<file path="config.mk">
export PLATFORM = ihp-sg13g2
export DESIGN_NAME = add_serial_flat
export DESIGN_NICKNAME = d
export VERILOG_FILES = /design/src/rtl/add_serial_if.sv /design/src/rtl/add_serial.sv /design/src/flat_wrapper.sv
export SDC_FILE = /design/constraint.sdc
export NUM_CORES = 1
export LEC_CHECK = 0
export ABC_CLOCK_PERIOD_IN_PS = 970
export BUFFER_PORTS_ARGS = -buffer_cell sg13g2_buf_2
export CAP_MARGIN = 20
export CELL_PAD_IN_SITES_DETAIL_PLACEMENT = 2
export CELL_PAD_IN_SITES_GLOBAL_PLACEMENT = 2
export CORE_AREA = 35 35 114 148
export CTS_CLUSTER_DIAMETER = 200
export CTS_CLUSTER_SIZE = 7
export DETAILED_ROUTE_END_ITERATION = 16
export DIE_AREA = 0 0 149 183
export HOLD_SLACK_MARGIN = 0.08
export PLACE_DENSITY_LB_ADDON = 0.1
export SLEW_MARGIN = 10
export SYNTH_ARGS = -nofsm -noshare
export SYNTH_HDL_FRONTEND = slang
export SYNTH_SLANG_ARGS = --single-unit
</file>
<file path="constraint.sdc">
create_clock -name clk -period 0.97 [get_ports clk]
set_input_delay 0.0485 -clock clk [delete_from_list [all_inputs] [get_ports clk]]
set_output_delay 0.0485 -clock clk [all_outputs]
set_load 0.03 [all_outputs]
</file>
<file path="src/rtl/add_serial_if.sv">
// Handshake/data bundle for the bit-serial adder add_serial.
// Optional build macro: ADD_SERIAL_OVF_EN adds the signed-overflow flag ovf.
interface add_serial_if #(
   parameter int WIDTH = 8
) ();
   logic             in_valid;
   logic             in_ready;
   logic [WIDTH-1:0] a;
   logic [WIDTH-1:0] b;
   logic             c_in;
   logic             out_valid;
   logic             out_ready;
   logic [WIDTH-1:0] sum;
   logic             c_out;
   logic             busy;
`ifdef ADD_SERIAL_OVF_EN
   logic             ovf;
`endif

   // producer/consumer side: supplies operands, takes results
   modport master (
      output in_valid, a, b, c_in, out_ready,
      input  in_ready, out_valid, sum, c_out, busy
`ifdef ADD_SERIAL_OVF_EN
      , input ovf
`endif
   );

   // adder side
   modport slave (
      input  in_valid, a, b, c_in, out_ready,
      output in_ready, out_valid, sum, c_out, busy
`ifdef ADD_SERIAL_OVF_EN
      , output ovf
`endif
   );
endinterface

</file>
<file path="src/rtl/add_serial.sv">
// Bit-serial WIDTH-bit adder: operands enter over a valid/ready handshake and
// are fed LSB first through the 1-bit full-adder cell `add`, one bit per clock.
// Optional build macro: ADD_SERIAL_OVF_EN adds a registered two's-complement
// overflow flag (carry into MSB xor carry out of MSB).

// 1-bit full-adder cell
module add (
   input  logic c,
   input  logic a,
   input  logic b,
   output logic c_out,
   output logic sum
);
   assign sum   = a ^ b ^ c;
   assign c_out = (a & b) | (c & (a ^ b));
endmodule

// State table
//   state | meaning
//   IDLE  | waiting for operands, in_ready high
//   RUN   | one bit pair per clock through the cell, busy high
//   DONE  | result held on sum/c_out, out_valid high until out_ready
module add_serial #(
   parameter int WIDTH = 8
) (
   input logic         clk,
   input logic         rst_n,
   add_serial_if.slave bus
);
   localparam int CNT_W = $clog2(WIDTH + 1);
   localparam logic [CNT_W-1:0] CNT_LAST = CNT_W'(WIDTH - 1);

   typedef enum logic [1:0] {
      IDLE = 2'd0,
      RUN  = 2'd1,
      DONE = 2'd2
   } state_t;

   state_t           state_q;
   state_t           state_d;

   logic [WIDTH-1:0] opa_q;
   logic [WIDTH-1:0] opb_q;
   logic             carry_q;
   logic [CNT_W-1:0] cnt_q;
   logic [WIDTH-1:0] sum_sr_q;
   logic [WIDTH-1:0] sum_q;
   logic             cout_q;

   logic             in_ready_c;
   logic             busy_c;
   logic             out_valid_c;
   logic             accept;
   logic             run_step;
   logic             last_step;

   logic             cell_cout;
   logic             cell_sum;
   logic [WIDTH-1:0] sum_shift;

   add u_add (
      .c     (carry_q),
      .a     (opa_q[0]),
      .b     (opb_q[0]),
      .c_out (cell_cout),
      .sum   (cell_sum)
   );

   // sum register shifted right with the new cell bit entering at the MSB
   always_comb begin
      sum_shift            = sum_sr_q >> 1;
      sum_shift[WIDTH-1]   = cell_sum;
   end

   // state register
   always_ff @(posedge clk or negedge rst_n) begin
      if (!rst_n) state_q <= IDLE;
      else        state_q <= state_d;
   end

   // next-state and handshake outputs
   always_comb begin
      state_d     = state_q;
      in_ready_c  = 1'b0;
      busy_c      = 1'b0;
      out_valid_c = 1'b0;
      accept      = 1'b0;
      run_step    = 1'b0;
      last_step   = 1'b0;
      case (state_q)
         IDLE: begin
            in_ready_c = 1'b1;
            if (bus.in_valid) begin
               accept  = 1'b1;
               state_d = RUN;
            end
         end
         RUN: begin
            busy_c   = 1'b1;
            run_step = 1'b1;
            if (cnt_q == CNT_LAST) begin
               last_step = 1'b1;
               state_d   = DONE;
            end
         end
         DONE: begin
            out_valid_c = 1'b1;
            if (bus.out_ready) state_d = IDLE;
         end
         default: state_d = IDLE;
      endcase
   end

   // operand/carry/counter datapath
   always_ff @(posedge clk or negedge rst_n) begin
      if (!rst_n) begin
         opa_q    <= '0;
         opb_q    <= '0;
         carry_q  <= 1'b0;
         cnt_q    <= '0;
         sum_sr_q <= '0;
      end else if (accept) begin
         opa_q    <= bus.a;
         opb_q    <= bus.b;
         carry_q  <= bus.c_in;
         cnt_q    <= '0;
      end else if (run_step) begin
         opa_q    <= opa_q >> 1;
         opb_q    <= opb_q >> 1;
         carry_q  <= cell_cout;
         cnt_q    <= cnt_q + CNT_W'(1);
         sum_sr_q <= sum_shift;
      end
   end

   // result registers, updated only on the final RUN cycle
   always_ff @(posedge clk or negedge rst_n) begin
      if (!rst_n) begin
         sum_q  <= '0;
         cout_q <= 1'b0;
      end else if (last_step) begin
         sum_q  <= sum_shift;
         cout_q <= cell_cout;
      end
   end

`ifdef ADD_SERIAL_OVF_EN
   logic ovf_q;

   // carry_q holds the carry into the MSB during the final cycle
   always_ff @(posedge clk or negedge rst_n) begin
      if (!rst_n)         ovf_q <= 1'b0;
      else if (last_step) ovf_q <= carry_q ^ cell_cout;
   end

   assign bus.ovf = ovf_q;
`endif

   assign bus.in_ready  = in_ready_c;
   assign bus.busy      = busy_c;
   assign bus.out_valid = out_valid_c;
   assign bus.sum       = sum_q;
   assign bus.c_out     = cout_q;
endmodule

</file>
<file path="src/flat_wrapper.sv">
// flat-port wrapper written by rule: the top's interface ports become plain ports
module add_serial_flat 
#(
   parameter int WIDTH = 8
)
  (clk, rst_n, bus_in_valid, bus_a, bus_b, bus_c_in, bus_out_ready, bus_in_ready, bus_out_valid, bus_sum, bus_c_out, bus_busy);
  add_serial_if #(.WIDTH(WIDTH)) bus_i ();
  input logic clk;
  input logic rst_n;
  input wire logic [$bits(bus_i.in_valid)-1:0] bus_in_valid;
  input wire logic [$bits(bus_i.a)-1:0] bus_a;
  input wire logic [$bits(bus_i.b)-1:0] bus_b;
  input wire logic [$bits(bus_i.c_in)-1:0] bus_c_in;
  input wire logic [$bits(bus_i.out_ready)-1:0] bus_out_ready;
  output wire logic [$bits(bus_i.in_ready)-1:0] bus_in_ready;
  output wire logic [$bits(bus_i.out_valid)-1:0] bus_out_valid;
  output wire logic [$bits(bus_i.sum)-1:0] bus_sum;
  output wire logic [$bits(bus_i.c_out)-1:0] bus_c_out;
  output wire logic [$bits(bus_i.busy)-1:0] bus_busy;
  assign bus_i.in_valid = bus_in_valid;
  assign bus_i.a = bus_a;
  assign bus_i.b = bus_b;
  assign bus_i.c_in = bus_c_in;
  assign bus_i.out_ready = bus_out_ready;
  assign bus_in_ready = bus_i.in_ready;
  assign bus_out_valid = bus_i.out_valid;
  assign bus_sum = bus_i.sum;
  assign bus_c_out = bus_i.c_out;
  assign bus_busy = bus_i.busy;
  add_serial #(.WIDTH(WIDTH)) u_core (.clk(clk), .rst_n(rst_n), .bus(bus_i));
endmodule
</file>
* Yosys cells after proc, flatten, opt, wreduce, memory -nomap -nowiden
Index checks and enable logic that the tools add are counted.
** Word-level totals
- Register bits after elaboration :: 40
- Bits in latches :: 0
- Bits in writable memories :: 0
- Bits in read-only memories :: 0
- Input bits :: 21
- Output and inout bits :: 12
- Word-level logic and storage cells :: 44
- Memories :: 0
** Operators by class
- Add/sub/neg operators :: 1
- Multiply operators :: 0
- Divide/modulo/power cells :: 0
- $lt $le $gt $ge :: 0
- Eq/ne operators :: 6
- Shifts and indexed selects :: 0
- Muxes and demuxes :: 19
- Bitwise logic cells :: 6
- Reduce and logical (&&, ||, !) cells :: 4
** Operator list (count)
- $mux 8 :: 4
- $mux 1 :: 9
- $mux 4 :: 2
- $mux 2 :: 3
- $pmux 2 s3 :: 1
- $add 4x1->4 const B :: 1
- $eq 4x3->1 const B :: 1
- $ne 2x2->1 const B :: 2
- $reduce_and 3->1 :: 1
- $and 1x1->1 :: 2
- $eq 2x1->1 const B :: 1
- $eq 2x2->1 const B :: 1
- $logic_not 2->1 :: 1
- $ne 2x1->1 const B :: 1
- $reduce_and 2->1 :: 1
- $reduce_bool 2->1 :: 1
- $xor 1x1->1 :: 2
- $not 1->1 :: 1
- $or 1x1->1 :: 1

* Depth between registers and ports, before layout
Gate-level depths: netlist (run 1).
- Word-level depth :: 5
- Mapped depth :: 6
- Gate-level depth less buffers :: 4

* By module
From an unflattened synthesis (run 1), not the netlist that was laid out.
** Second synthesis, totals
- Cell total of the unflattened synthesis :: 143
- Area, all modules :: 3054.9 um^2
** By module, submodules not included
- add_serial :: times used 1, cells an instance 138, area each 3002.3 um^2
- add :: times used 1, cells an instance 5, area each 52.6 um^2

* Worst setup path before layout (run 1)
No wires, ideal clock.
- Kind :: reg-to-reg
- Start point :: register u_core.state_q[1]
- End point :: register u_core.cout_q (netlist: u_core.bus.c_out)
- Data arrival time :: 752 ps
- Required time :: 848 ps
- Setup slack :: 96 ps
- Stages on the path, launching flop included :: 6
- Cell sequence :: dfrbpq_1 -> buf_4 -> nand2b_2 -> nor3_2 -> buf_8 -> mux2_1
** On the way
- Longest elaborated chain between the ends :: 2
** Ends and longest elaborated chain
- start: declaration :: RTL line add_serial.sv:39 : state_t state_q;
- start signal: assignment :: RTL line add_serial.sv:78 : else state_q <= state_d;
- $eq 2x1->1 :: RTL line add_serial.sv:90 : case (state_q)
- $mux 1 :: RTL line add_serial.sv:90
- end signal: assignment :: RTL line add_serial.sv:143 : cout_q <= cell_cout;
- end: declaration :: RTL line add_serial.sv:48 : logic cout_q;
Every way passes these cells.
A chain may end at the register's enable or synchronous reset.

* Worst setup path in the final report (run 1)
- Start point :: register u_core.state_q[0]
- End point :: output bus_in_ready
** On the way
- Longest elaborated chain between the ends :: 2
** Ends and longest elaborated chain
- $logic_not 2->1 :: RTL line add_serial.sv:90
- $mux 1 :: RTL line add_serial.sv:90
- end: declaration :: RTL line flat_wrapper.sv:15 : output wire logic [$bits(bus_i.in_ready)-1:0] bus_in_ready;
Every way passes these cells.

==> flow_summary.json, run 1 <==
{
  "synth_area_per_cell_um2": 20.81,
  "crit_start": "u_core.state_q[0]",
  "area_growth_pct": 28.83,
  "stdcell_area_um2": 4102,
  "synth-seq-area-share_pct": 60.02,
  "wire_per_inst_um": 33.17,
  "synthCells": 153,
  "io-pin-count": 33,
  "metal4_usage_pct": 0,
  "multi_input_area_um2": 1145,
  "cp-end-kind": "primary output",
  "yosys.area.top_type": "dfrbpq_1",
  "htreeDepth": 3,
  "ff2ff_path_depth": 4,
  "clk_pin_slew_ns": 0.04,
  "hold_path_class": "input port to register",
  "drt-total-wl_um": 7796,
  "drtIter0Drc": 59,
  "fillers": 534,
  "rsz0062_at_grt": "false",
  "wl_metal2_um": 4591,
  "synth.net_count": 174,
  "grt_pass1_vias": 1602,
  "tritoncts": "done",
  "synth_top_area_share_pct": 60.02,
  "grt.total_usage_pct": 3.952,
  "crit_fanout": 8,
  "vdd_ir_drop_max_uv": 10520,
  "antenna_left": 0,
  "regToRegEndpoint": "u_core.bus.sum[6]",
  "vias": 1477,
  "power_density_nw_per_um2": 1428,
  "clock_latency_ns": 0.23,
  "cp-start-kind": "register",
  "grt_max_degree": 9,
  "p_leak_nw": 305.7,
  "max_stage_delay_ns": 0.20,
  "finalClockSkew_ns": 0.004610,
  "hold_viol": 0,
  "wl_metal3_um": 3154,
  "firstDrtPassIters": 4,
  "numCtsBuffers": 9,
  "diodes": 0,
  "ff_latch_area_um2": 1911,
  "syn_area_um2": 3184,
  "num_rows": 29,
  "grt-ovfl-total": 0,
  "die_area_um2": 27270,
  "yosys_warnings": 1,
  "die_h_um": 183,
  "root_buffer": "buf_4",
  "path_cells": "buf_4 -> buf_4 -> nor2_1 -> buf_2",
  "setup_tns_ns": 0,
  "tightest_slew_ns": 0.2153,
  "metal3_usage_pct": 5.585,
  "coreArea_um2": 8629,
  "die_x_um": 149,
  "maxCapViolCount": 0,
  "drive_above_1_share_pct": 24.68,
  "synth.distinct_cells": 22,
  "r2r_setup_slack_ns": 0.08,
  "status": "completed",
  "power_mw": 5.856,
  "endpoint": "bus_in_ready",
  "antenna_found_initial": 0,
  "cp_slowest_cell": "dfrbpq_1",
  "io_buffers": 32,
  "drv_fanout": 0,
  "setup_viol_count_final": 0,
  "gp_congestion": 0.5125,
  "relSlewSlack_pct": 91.41,
  "ys_seq_elements": 39,
  "grt.busiest_layer": "Metal2",
  "taps": 0,
  "cp.required_ns": 0.92,
  "vias_per_cell": 6.285,
  "start_util_pct": 36.90,
  "fmax_mhz": 1109,
  "cts.sinks": 39,
  "final_nets": 257,
  "route.metal4.wl_um": 50,
  "critical_path_arrival_ns": 0.85,
  "route.detailed.drc": 0,
  "critPathKind": "register to primary output",
  "min_period_ns": 0.9014,
  "postPlaceCellArea_um2": 3636,
  "drv_slew": 0,
  "metal2_usage_pct": 10.74,
  "fin_crit_sh_pct": 92.93,
  "hpwlAfterDp_um": 5935,
  "synth.area.top_cells": "dfrbpq_1 60%, mux2_1 10%, a22oi_1 8.9%",
  "grt_pass1_wl_um": 11480,
  "reg2reg_from": "u_core.state_q[1]",
  "cts.path.max_buffers": 2,
  "cp_common_cell": "buf_4"
}
-- area by class of cell --
class,count,share of cell area (%)
sequential,39,46.57
multi-input combinational,100,27.91
timing repair buffer,82,21.54
clock buffer,9,3.184
inverter,4,0.6634
clock inverter,1,0.1327
-- repair_timing --
action / in CTS / in global routing
resized for setup: 0 / 9
hold endpoints to repair: 19 / 0
setup buffers: 0 / 1
setup endpoints to repair: 0 / 20
hold buffers: 18 / 0
-- kinds of logic after synthesis --
| family | Yosys count | synth area share [%] |
|---|---|---|
| and+or+nand+nor | 25 | 7.410 |
| DFF | 39 | 60.02 |
| xor gates and xnor gates | 2 | 0.9120 |
| buffers and inverters | 14 | 4.275 |
| AOI/OAI and AO/OA | 55 | 17.13 |
| muxes | 18 | 10.26 |
-- metrics by stage --
stage / setup WS (ns) / std cells / utilization (%) / hold WS [ns]
2_1_floorplan: 0.09610 / 153 / - / 0.1455
4_1_cts: 0.007846 / 234 / 47.12 / 0.1200
3_5_place_dp: 0.03141 / 206 / 42.14 / 0.2537
6_report: 0.06857 / 235 / 47.54 / 0.1278
3_3_place_gp: 0.06466 / 206 / 42.14 / 0.2421
5_1_grt: 0.003035 / 235 / 47.54 / 0.1243
-- cells in the mapped netlist (all sizes together) --
master and number:
a21oi 2, a22oi 26, and2 2, and3 1, buf 10, dfrbpq 39
inv 4, mux2 18, nand2 4, nand2b 3, nand3 1, nor2 6
nor2b 4, nor3 1, o21ai 27, or3 3, xnor2 2
-- cell usage in the layout (no fill, tap or decap), types with 3 or more instances in the layout --
master	n
buf_2	39
dfrbpq_1	39
o21ai_1	27
a22oi_1	26
buf_1	20
mux2_1	18
dlygate4sd3_1	18
buf_4	12
nor2_1	5
inv_1	4
nand2_1	4
nor2b_1	3
or3_1	3
-- layer usage --
layer / share of wire, % / vias up
Metal1: - / 765
Metal2: 59 / 694
Metal3: 40 / 18
Metal4: 0.64 / 0
Metal5: 0 / -
-- power by group --
| group | total [mW] | switching (mW) | internal, mW |
|---|---|---|---|
| Combinational | 1.69 | 0.893 | 0.801 |
| Clock | 0.710 | 0.367 | 0.343 |
| Sequential | 3.45 | 0.314 | 3.14 |
-- how the worst min path moves through the flow --
stage | start | endpoint | slack, ns | cells past startpoint
after floorplan | rst_n | u_core.bus.c_out | 0.15 | 0
after global placement | bus_b[7] | u_core.opb_q[7] | 0.24 | 2
after detailed placement | bus_a[7] | u_core.opa_q[7] | 0.25 | 2
after CTS | bus_c_in | u_core.carry_q | 0.12 | 3
after global routing | bus_c_in | u_core.carry_q | 0.12 | 3
final | bus_c_in | u_core.carry_q | 0.13 | 3
-- worst max-delay path: cells and delay by family (launching register included) --
kind	cells	cell delay (ns)
buf+inv	3	0.37
flops	1	0.20
simple gates	1	0.05
-- flip-flops by register name, indices dropped and copies added (netlist names) --
register	count
u_core.opb_q	8
u_core.bus.c_out	1
u_core.opa_q	8
u_core.carry_q	1
u_core.state_q	2
u_core.bus.sum	8
u_core.cnt_q	4
u_core.sum_sr_q	7
No activity file was read; power rests on OpenSTA's default activity.
==> run 2: changes to the inputs <==
- MAX_ROUTING_LAYER: default -> Metal4
==> flow_summary.json, run 2 (synthesis gave the netlist of run 1 again) <==
{
  "status": "completed",
  "grt_pass1_wl_um": 11550,
  "wl_metal2_um": 4569,
  "die_h_um": 183,
  "drt-total-wl_um": 7784,
  "fin_crit_sh_pct": 93.04,
  "grt_max_degree": 9,
  "critPathKind": "register to register",
  "antenna_found_initial": 0,
  "hold_start": "bus_c_in",
  "route.metal4.wl_um": 63,
  "taps": 0,
  "postPlaceCellArea_um2": 3636,
  "power_mw": 5.853,
  "max_stage_delay_ns": 0.20,
  "hold_path_class": "input port to register",
  "reg2reg_from": "u_core.cnt_q[2]",
  "hpwlAfterDp_um": 5935,
  "drv_fanout": 0,
  "crit_start": "u_core.cnt_q[2]",
  "path_buf_inv": 1,
  "coreArea_um2": 8629,
  "cts.sinks": 39,
  "final_nets": 257,
  "grt-ovfl-total": 0,
  "diodes": 0,
  "io-pin-count": 33,
  "drtIter0Drc": 55,
  "p_leak_nw": 305.8,
  "io_buffers": 32,
  "numCtsBuffers": 9,
  "finalClockSkew_ns": 0.005509,
  "cts.path.max_buffers": 2,
  "area_growth_pct": 28.89,
  "die_area_um2": 27270,
  "path_cells": "nand3_1 -> nor3_2 -> buf_4 -> mux2_1",
  "tightest_slew_ns": 0.2206,
  "fmax_mhz": 1108,
  "grt.total_usage_pct": 5.437,
  "vdd_ir_drop_max_uv": 10540,
  "wl_metal3_um": 3151,
  "crit_fanout": 5,
  "crit_family": "simple AND/OR/NAND/NOR gates",
  "most-common-layout-cells": "40 x buf_2, 39 x dfrbpq_1, 27 x o21ai_1, 26 x a22oi_1, 19 x buf_1",
  "relSlewSlack_pct": 91.20,
  "rsz0062_at_grt": "true",
  "final_util_pct": 47.56,
  "cp.required_ns": 1.08,
  "num_rows": 29,
  "cp_slowest_cell": "dfrbpq_1",
  "clock_latency_ns": 0.23,
  "tritoncts": "done",
  "htreeDepth": 3,
  "maxCapViolCount": 0,
  "drv_slew": 0,
  "clk_pin_slew_ns": 0.04,
  "firstDrtPassIters": 4,
  "hold_viol": 0,
  "route.detailed.drc": 0,
  "root_buffer": "buf_4",
  "critical_path_arrival_ns": 1.02,
  "vias": 1467,
  "power_density_nw_per_um2": 1426,
  "setup_viol_count_final": 0,
  "start_util_pct": 36.90,
  "wire_per_inst_um": 33.12,
  "drive_above_1_share_pct": 25.11,
  "cp-end-kind": "register",
  "min_period_ns": 0.9025,
  "cp-start-kind": "register",
  "stdcell_area_um2": 4104,
  "grt_pass1_vias": 1599,
  "vias_per_cell": 6.243,
  "die_x_um": 149,
  "gp_congestion": 0.6337,
  "final_common_cell": "buf_2",
  "antenna_left": 0
}
-- run 2: cell types whose count changed in the layout (fill, tap and decap cells not counted) --
cell	previous run	this run
buf_1	20	19
buf_2	39	40
-- run 2: path summary, 6_finish.rpt --
kind / to / slack [ns] / cells after the start
max in group asynchronous: u_core.bus.sum[7] / 0.22 / 4
setup / recovery: u_core.bus.sum[7] / 0.07 / 4
hold / removal: u_core.carry_q / 0.13 / 3
min in group asynchronous: u_core.bus.sum[1] / 0.46 / 2
hold reg to reg: u_core.opa_q[6] / 0.31 / 2
setup reg to reg: u_core.bus.sum[7] / 0.07 / 4
-- run 2: what timing repair did --
item	4_1_cts	5_1_grt
hold buffers	18	0
gates resized for setup	0	10
setup endpoints to repair	0	20
setup buffers	0	1
hold endpoints to repair	19	0
-- run 2: power breakdown --
| part | internal [mW] | switching (mW) | total (mW) |
|---|---|---|---|
| logic | 0.802 | 0.893 | 1.70 |
| registers | 3.14 | 0.311 | 3.45 |
| clock network | 0.343 | 0.364 | 0.707 |
-- run 2: routing by layer --
metal / up-vias / share of wire, % / GRT usage, %
Metal2: 684 / 59 / 10.54
Metal1: 763 / - / -
Metal4: 0 / 0.81 / 0
Metal3: 20 / 40 / 5.702
Metal5: - / 0 / -
-- run 2: cell type report --
class,instances,area (um^2)
clock buffer,9,130.6
fill,533,4525
multi-input combinational,100,1145
clock inverter,1,5.443
timing repair buffer,82,885.4
inverter,4,27.22
sequential,39,1911
-- run 2: worst reg2reg max path: cells and delay by family (launching register included) --
family                 cells  stage delay (ns)
and+or+nand+nor            2             0.28
muxes                      1             0.16
buffers and inverters      1             0.15
DFF                        1             0.20
-- run 2: metrics by stage --
stage	hold slack (ns)	setup WS [ns]	std cells	TNS, ns
3_3_place_gp	0.2421	0.06466	206	0
6_report	0.1277	0.06752	235	0
2_1_floorplan	0.1455	0.09610	153	0
5_1_grt	0.1271	-0.002217	235	-0.003733
4_1_cts	0.1200	0.007846	234	0
3_5_place_dp	0.2537	0.03141	206	0
==> run 3: changes to the inputs <==
- RECOVER_POWER: default -> 100
==> flow_summary.json, run 3 (synthesis gave the netlist of run 1 again) <==
{
  "metal4_usage_pct": 0,
  "metal2_usage_pct": 10.54,
  "final_nets": 257,
  "grt_max_degree": 9,
  "power_density_nw_per_um2": 1424,
  "htreeDepth": 3,
  "drv_slew": 0,
  "whs_path_depth": 3,
  "firstDrtPassIters": 4,
  "root_buffer": "buf_4",
  "die_h_um": 183,
  "crit_fanout": 5,
  "most-common-layout-cells": "39 x dfrbpq_1, 30 x buf_2, 29 x buf_1, 27 x o21ai_1, 26 x a22oi_1",
  "p_sw_share_pct": 26.94,
  "antenna_left": 0,
  "setup_viol_count_final": 0,
  "reg2reg_from": "u_core.cnt_q[2]",
  "p_leak_nw": 306.2,
  "drv_fanout": 0,
  "ff2ff_path_depth": 4,
  "tightest_slew_ns": 0.2356,
  "vias_per_cell": 6.277,
  "p_comb_share_pct": 28.6,
  "cp-start-kind": "register",
  "vdd_ir_drop_max_uv": 10510,
  "path_cells": "nand3_1 -> nor3_2 -> buf_4 -> mux2_1",
  "num_rows": 29,
  "hpwlAfterDp_um": 5935,
  "hold_path_class": "input port to register",
  "critical_path_arrival_ns": 1.02,
  "dp_cells": 206,
  "p_clk_share_pct": 12.2,
  "numCtsBuffers": 9,
  "power_mw": 5.817,
  "antenna_found_initial": 0,
  "wire_per_inst_um": 33.11,
  "cp-end-kind": "register",
  "drt-total-wl_um": 7780,
  "die_x_um": 149,
  "tritoncts": "done",
  "max_stage_delay_ns": 0.20,
  "regToRegEndpoint": "u_core.bus.sum[7]",
  "start_util_pct": 36.90,
  "critPathKind": "register to register",
  "grt.busiest_layer": "Metal2",
  "io-pin-count": 33,
  "rsz0062_at_grt": "true",
  "setup_tns_ns": 0,
  "grt-ovfl-total": 0,
  "grt_pass1_vias": 1599,
  "cp_slowest_cell": "dfrbpq_1",
  "gp_congestion": 0.6337,
  "final_util_pct": 47.35,
  "grt_pass1_wl_um": 11550,
  "metal3_usage_pct": 5.702,
  "pwr-share-seq_pct": 59.3,
  "io_buffers": 32,
  "cp.required_ns": 1.08,
  "finalClockSkew_ns": 0.005502,
  "area_growth_pct": 28.32,
  "fin_crit_sh_pct": 93.15,
  "relSlewSlack_pct": 90.60,
  "fmax_mhz": 1107,
  "die_area_um2": 27270,
  "whs_endpoint": "u_core.carry_q",
  "final_common_cell": "dfrbpq_1",
  "maxCapViolCount": 0,
  "hold_start": "bus_c_in",
  "taps": 0,
  "clk_pin_slew_ns": 0.04,
  "diodes": 0,
  "fin_cells": 235,
  "cts.sinks": 39,
  "hold_viol": 0,
  "p_int_mw": 4.250,
  "place_ws_ns": 0.03141,
  "vias": 1475,
  "min_period_ns": 0.9036,
  "finalWorstSetupSlack_ns": 0.06644,
  "drtIter0Drc": 46,
  "cts.path.max_buffers": 2,
  "grt.total_usage_pct": 5.437,
  "status": "completed",
  "drive_above_1_share_pct": 20.85,
  "clock_latency_ns": 0.23,
  "coreArea_um2": 8629,
  "route.detailed.drc": 0,
  "r2r_setup_slack_ns": 0.07,
  "switching_power_mw": 1.567
}
-- run 3: per-layer routing --
layer | vias to the layer above | routed length (um)
Metal5 | - | 0
Metal4 | 0 | 44
Metal3 | 16 | 3153
Metal2 | 696 | 4582
Metal1 | 763 | -
-- run 3: how the worst max path moves through the flow --
stage	from	endpoint	slack, ns	depth (start not counted)
after floorplan	u_core.state_q[1]	u_core.bus.c_out	0.1	5
after global placement	u_core.cnt_q[2]	u_core.bus.sum[7]	0.06	4
after detailed placement	u_core.state_q[1]	u_core.opb_q[6]	0.03	5
after CTS	u_core.state_q[1]	u_core.opb_q[6]	0.008	5
after global routing	u_core.cnt_q[2]	u_core.bus.sum[6]	-0.002	4
final	u_core.cnt_q[2]	u_core.bus.sum[7]	0.07	4
-- run 3: per-stage QoR --
step                instance area (um^2)  hold WS [ns]
floorplan                           3184        0.1455
global placement                    3636        0.2421
detailed placement                  3636        0.2537
CTS                                 4066        0.1200
global route                        4086        0.1271
finish                              4086        0.1278
-- run 3: power by group through the flow --
stage	Sequential (mW)	Combinational (mW)	Clock, mW
global placement	3.45	1.57	0
floorplan	3.54	0.929	0
finish	3.45	1.66	0.708
detailed placement	3.49	1.63	0
CTS	3.46	1.68	0.727
global route	3.50	1.83	0.782
-- run 3: layout make-up --
class / count / area, um^2
multi-input combinational: 100 / 1145
inverter: 4 / 27.22
fill: 536 / 4543
clock inverter: 1 / 5.443
clock buffer: 9 / 130.6
timing repair buffer: 82 / 867.3
sequential: 39 / 1911
-- run 3: timing repair --
action	CTS	global route
gates resized for setup	0	10
setup buffers	0	1
hold buffers	18	0
hold endpoints to repair	19	0
setup endpoints to repair	0	20
-- run 3: worst max-delay path, delay by kind of cell (launching register included) --
family                 cells  cell delay (ns)
and+or+nand+nor            2             0.28
DFF                        1             0.20
muxes                      1             0.16
buffers and inverters      1             0.15
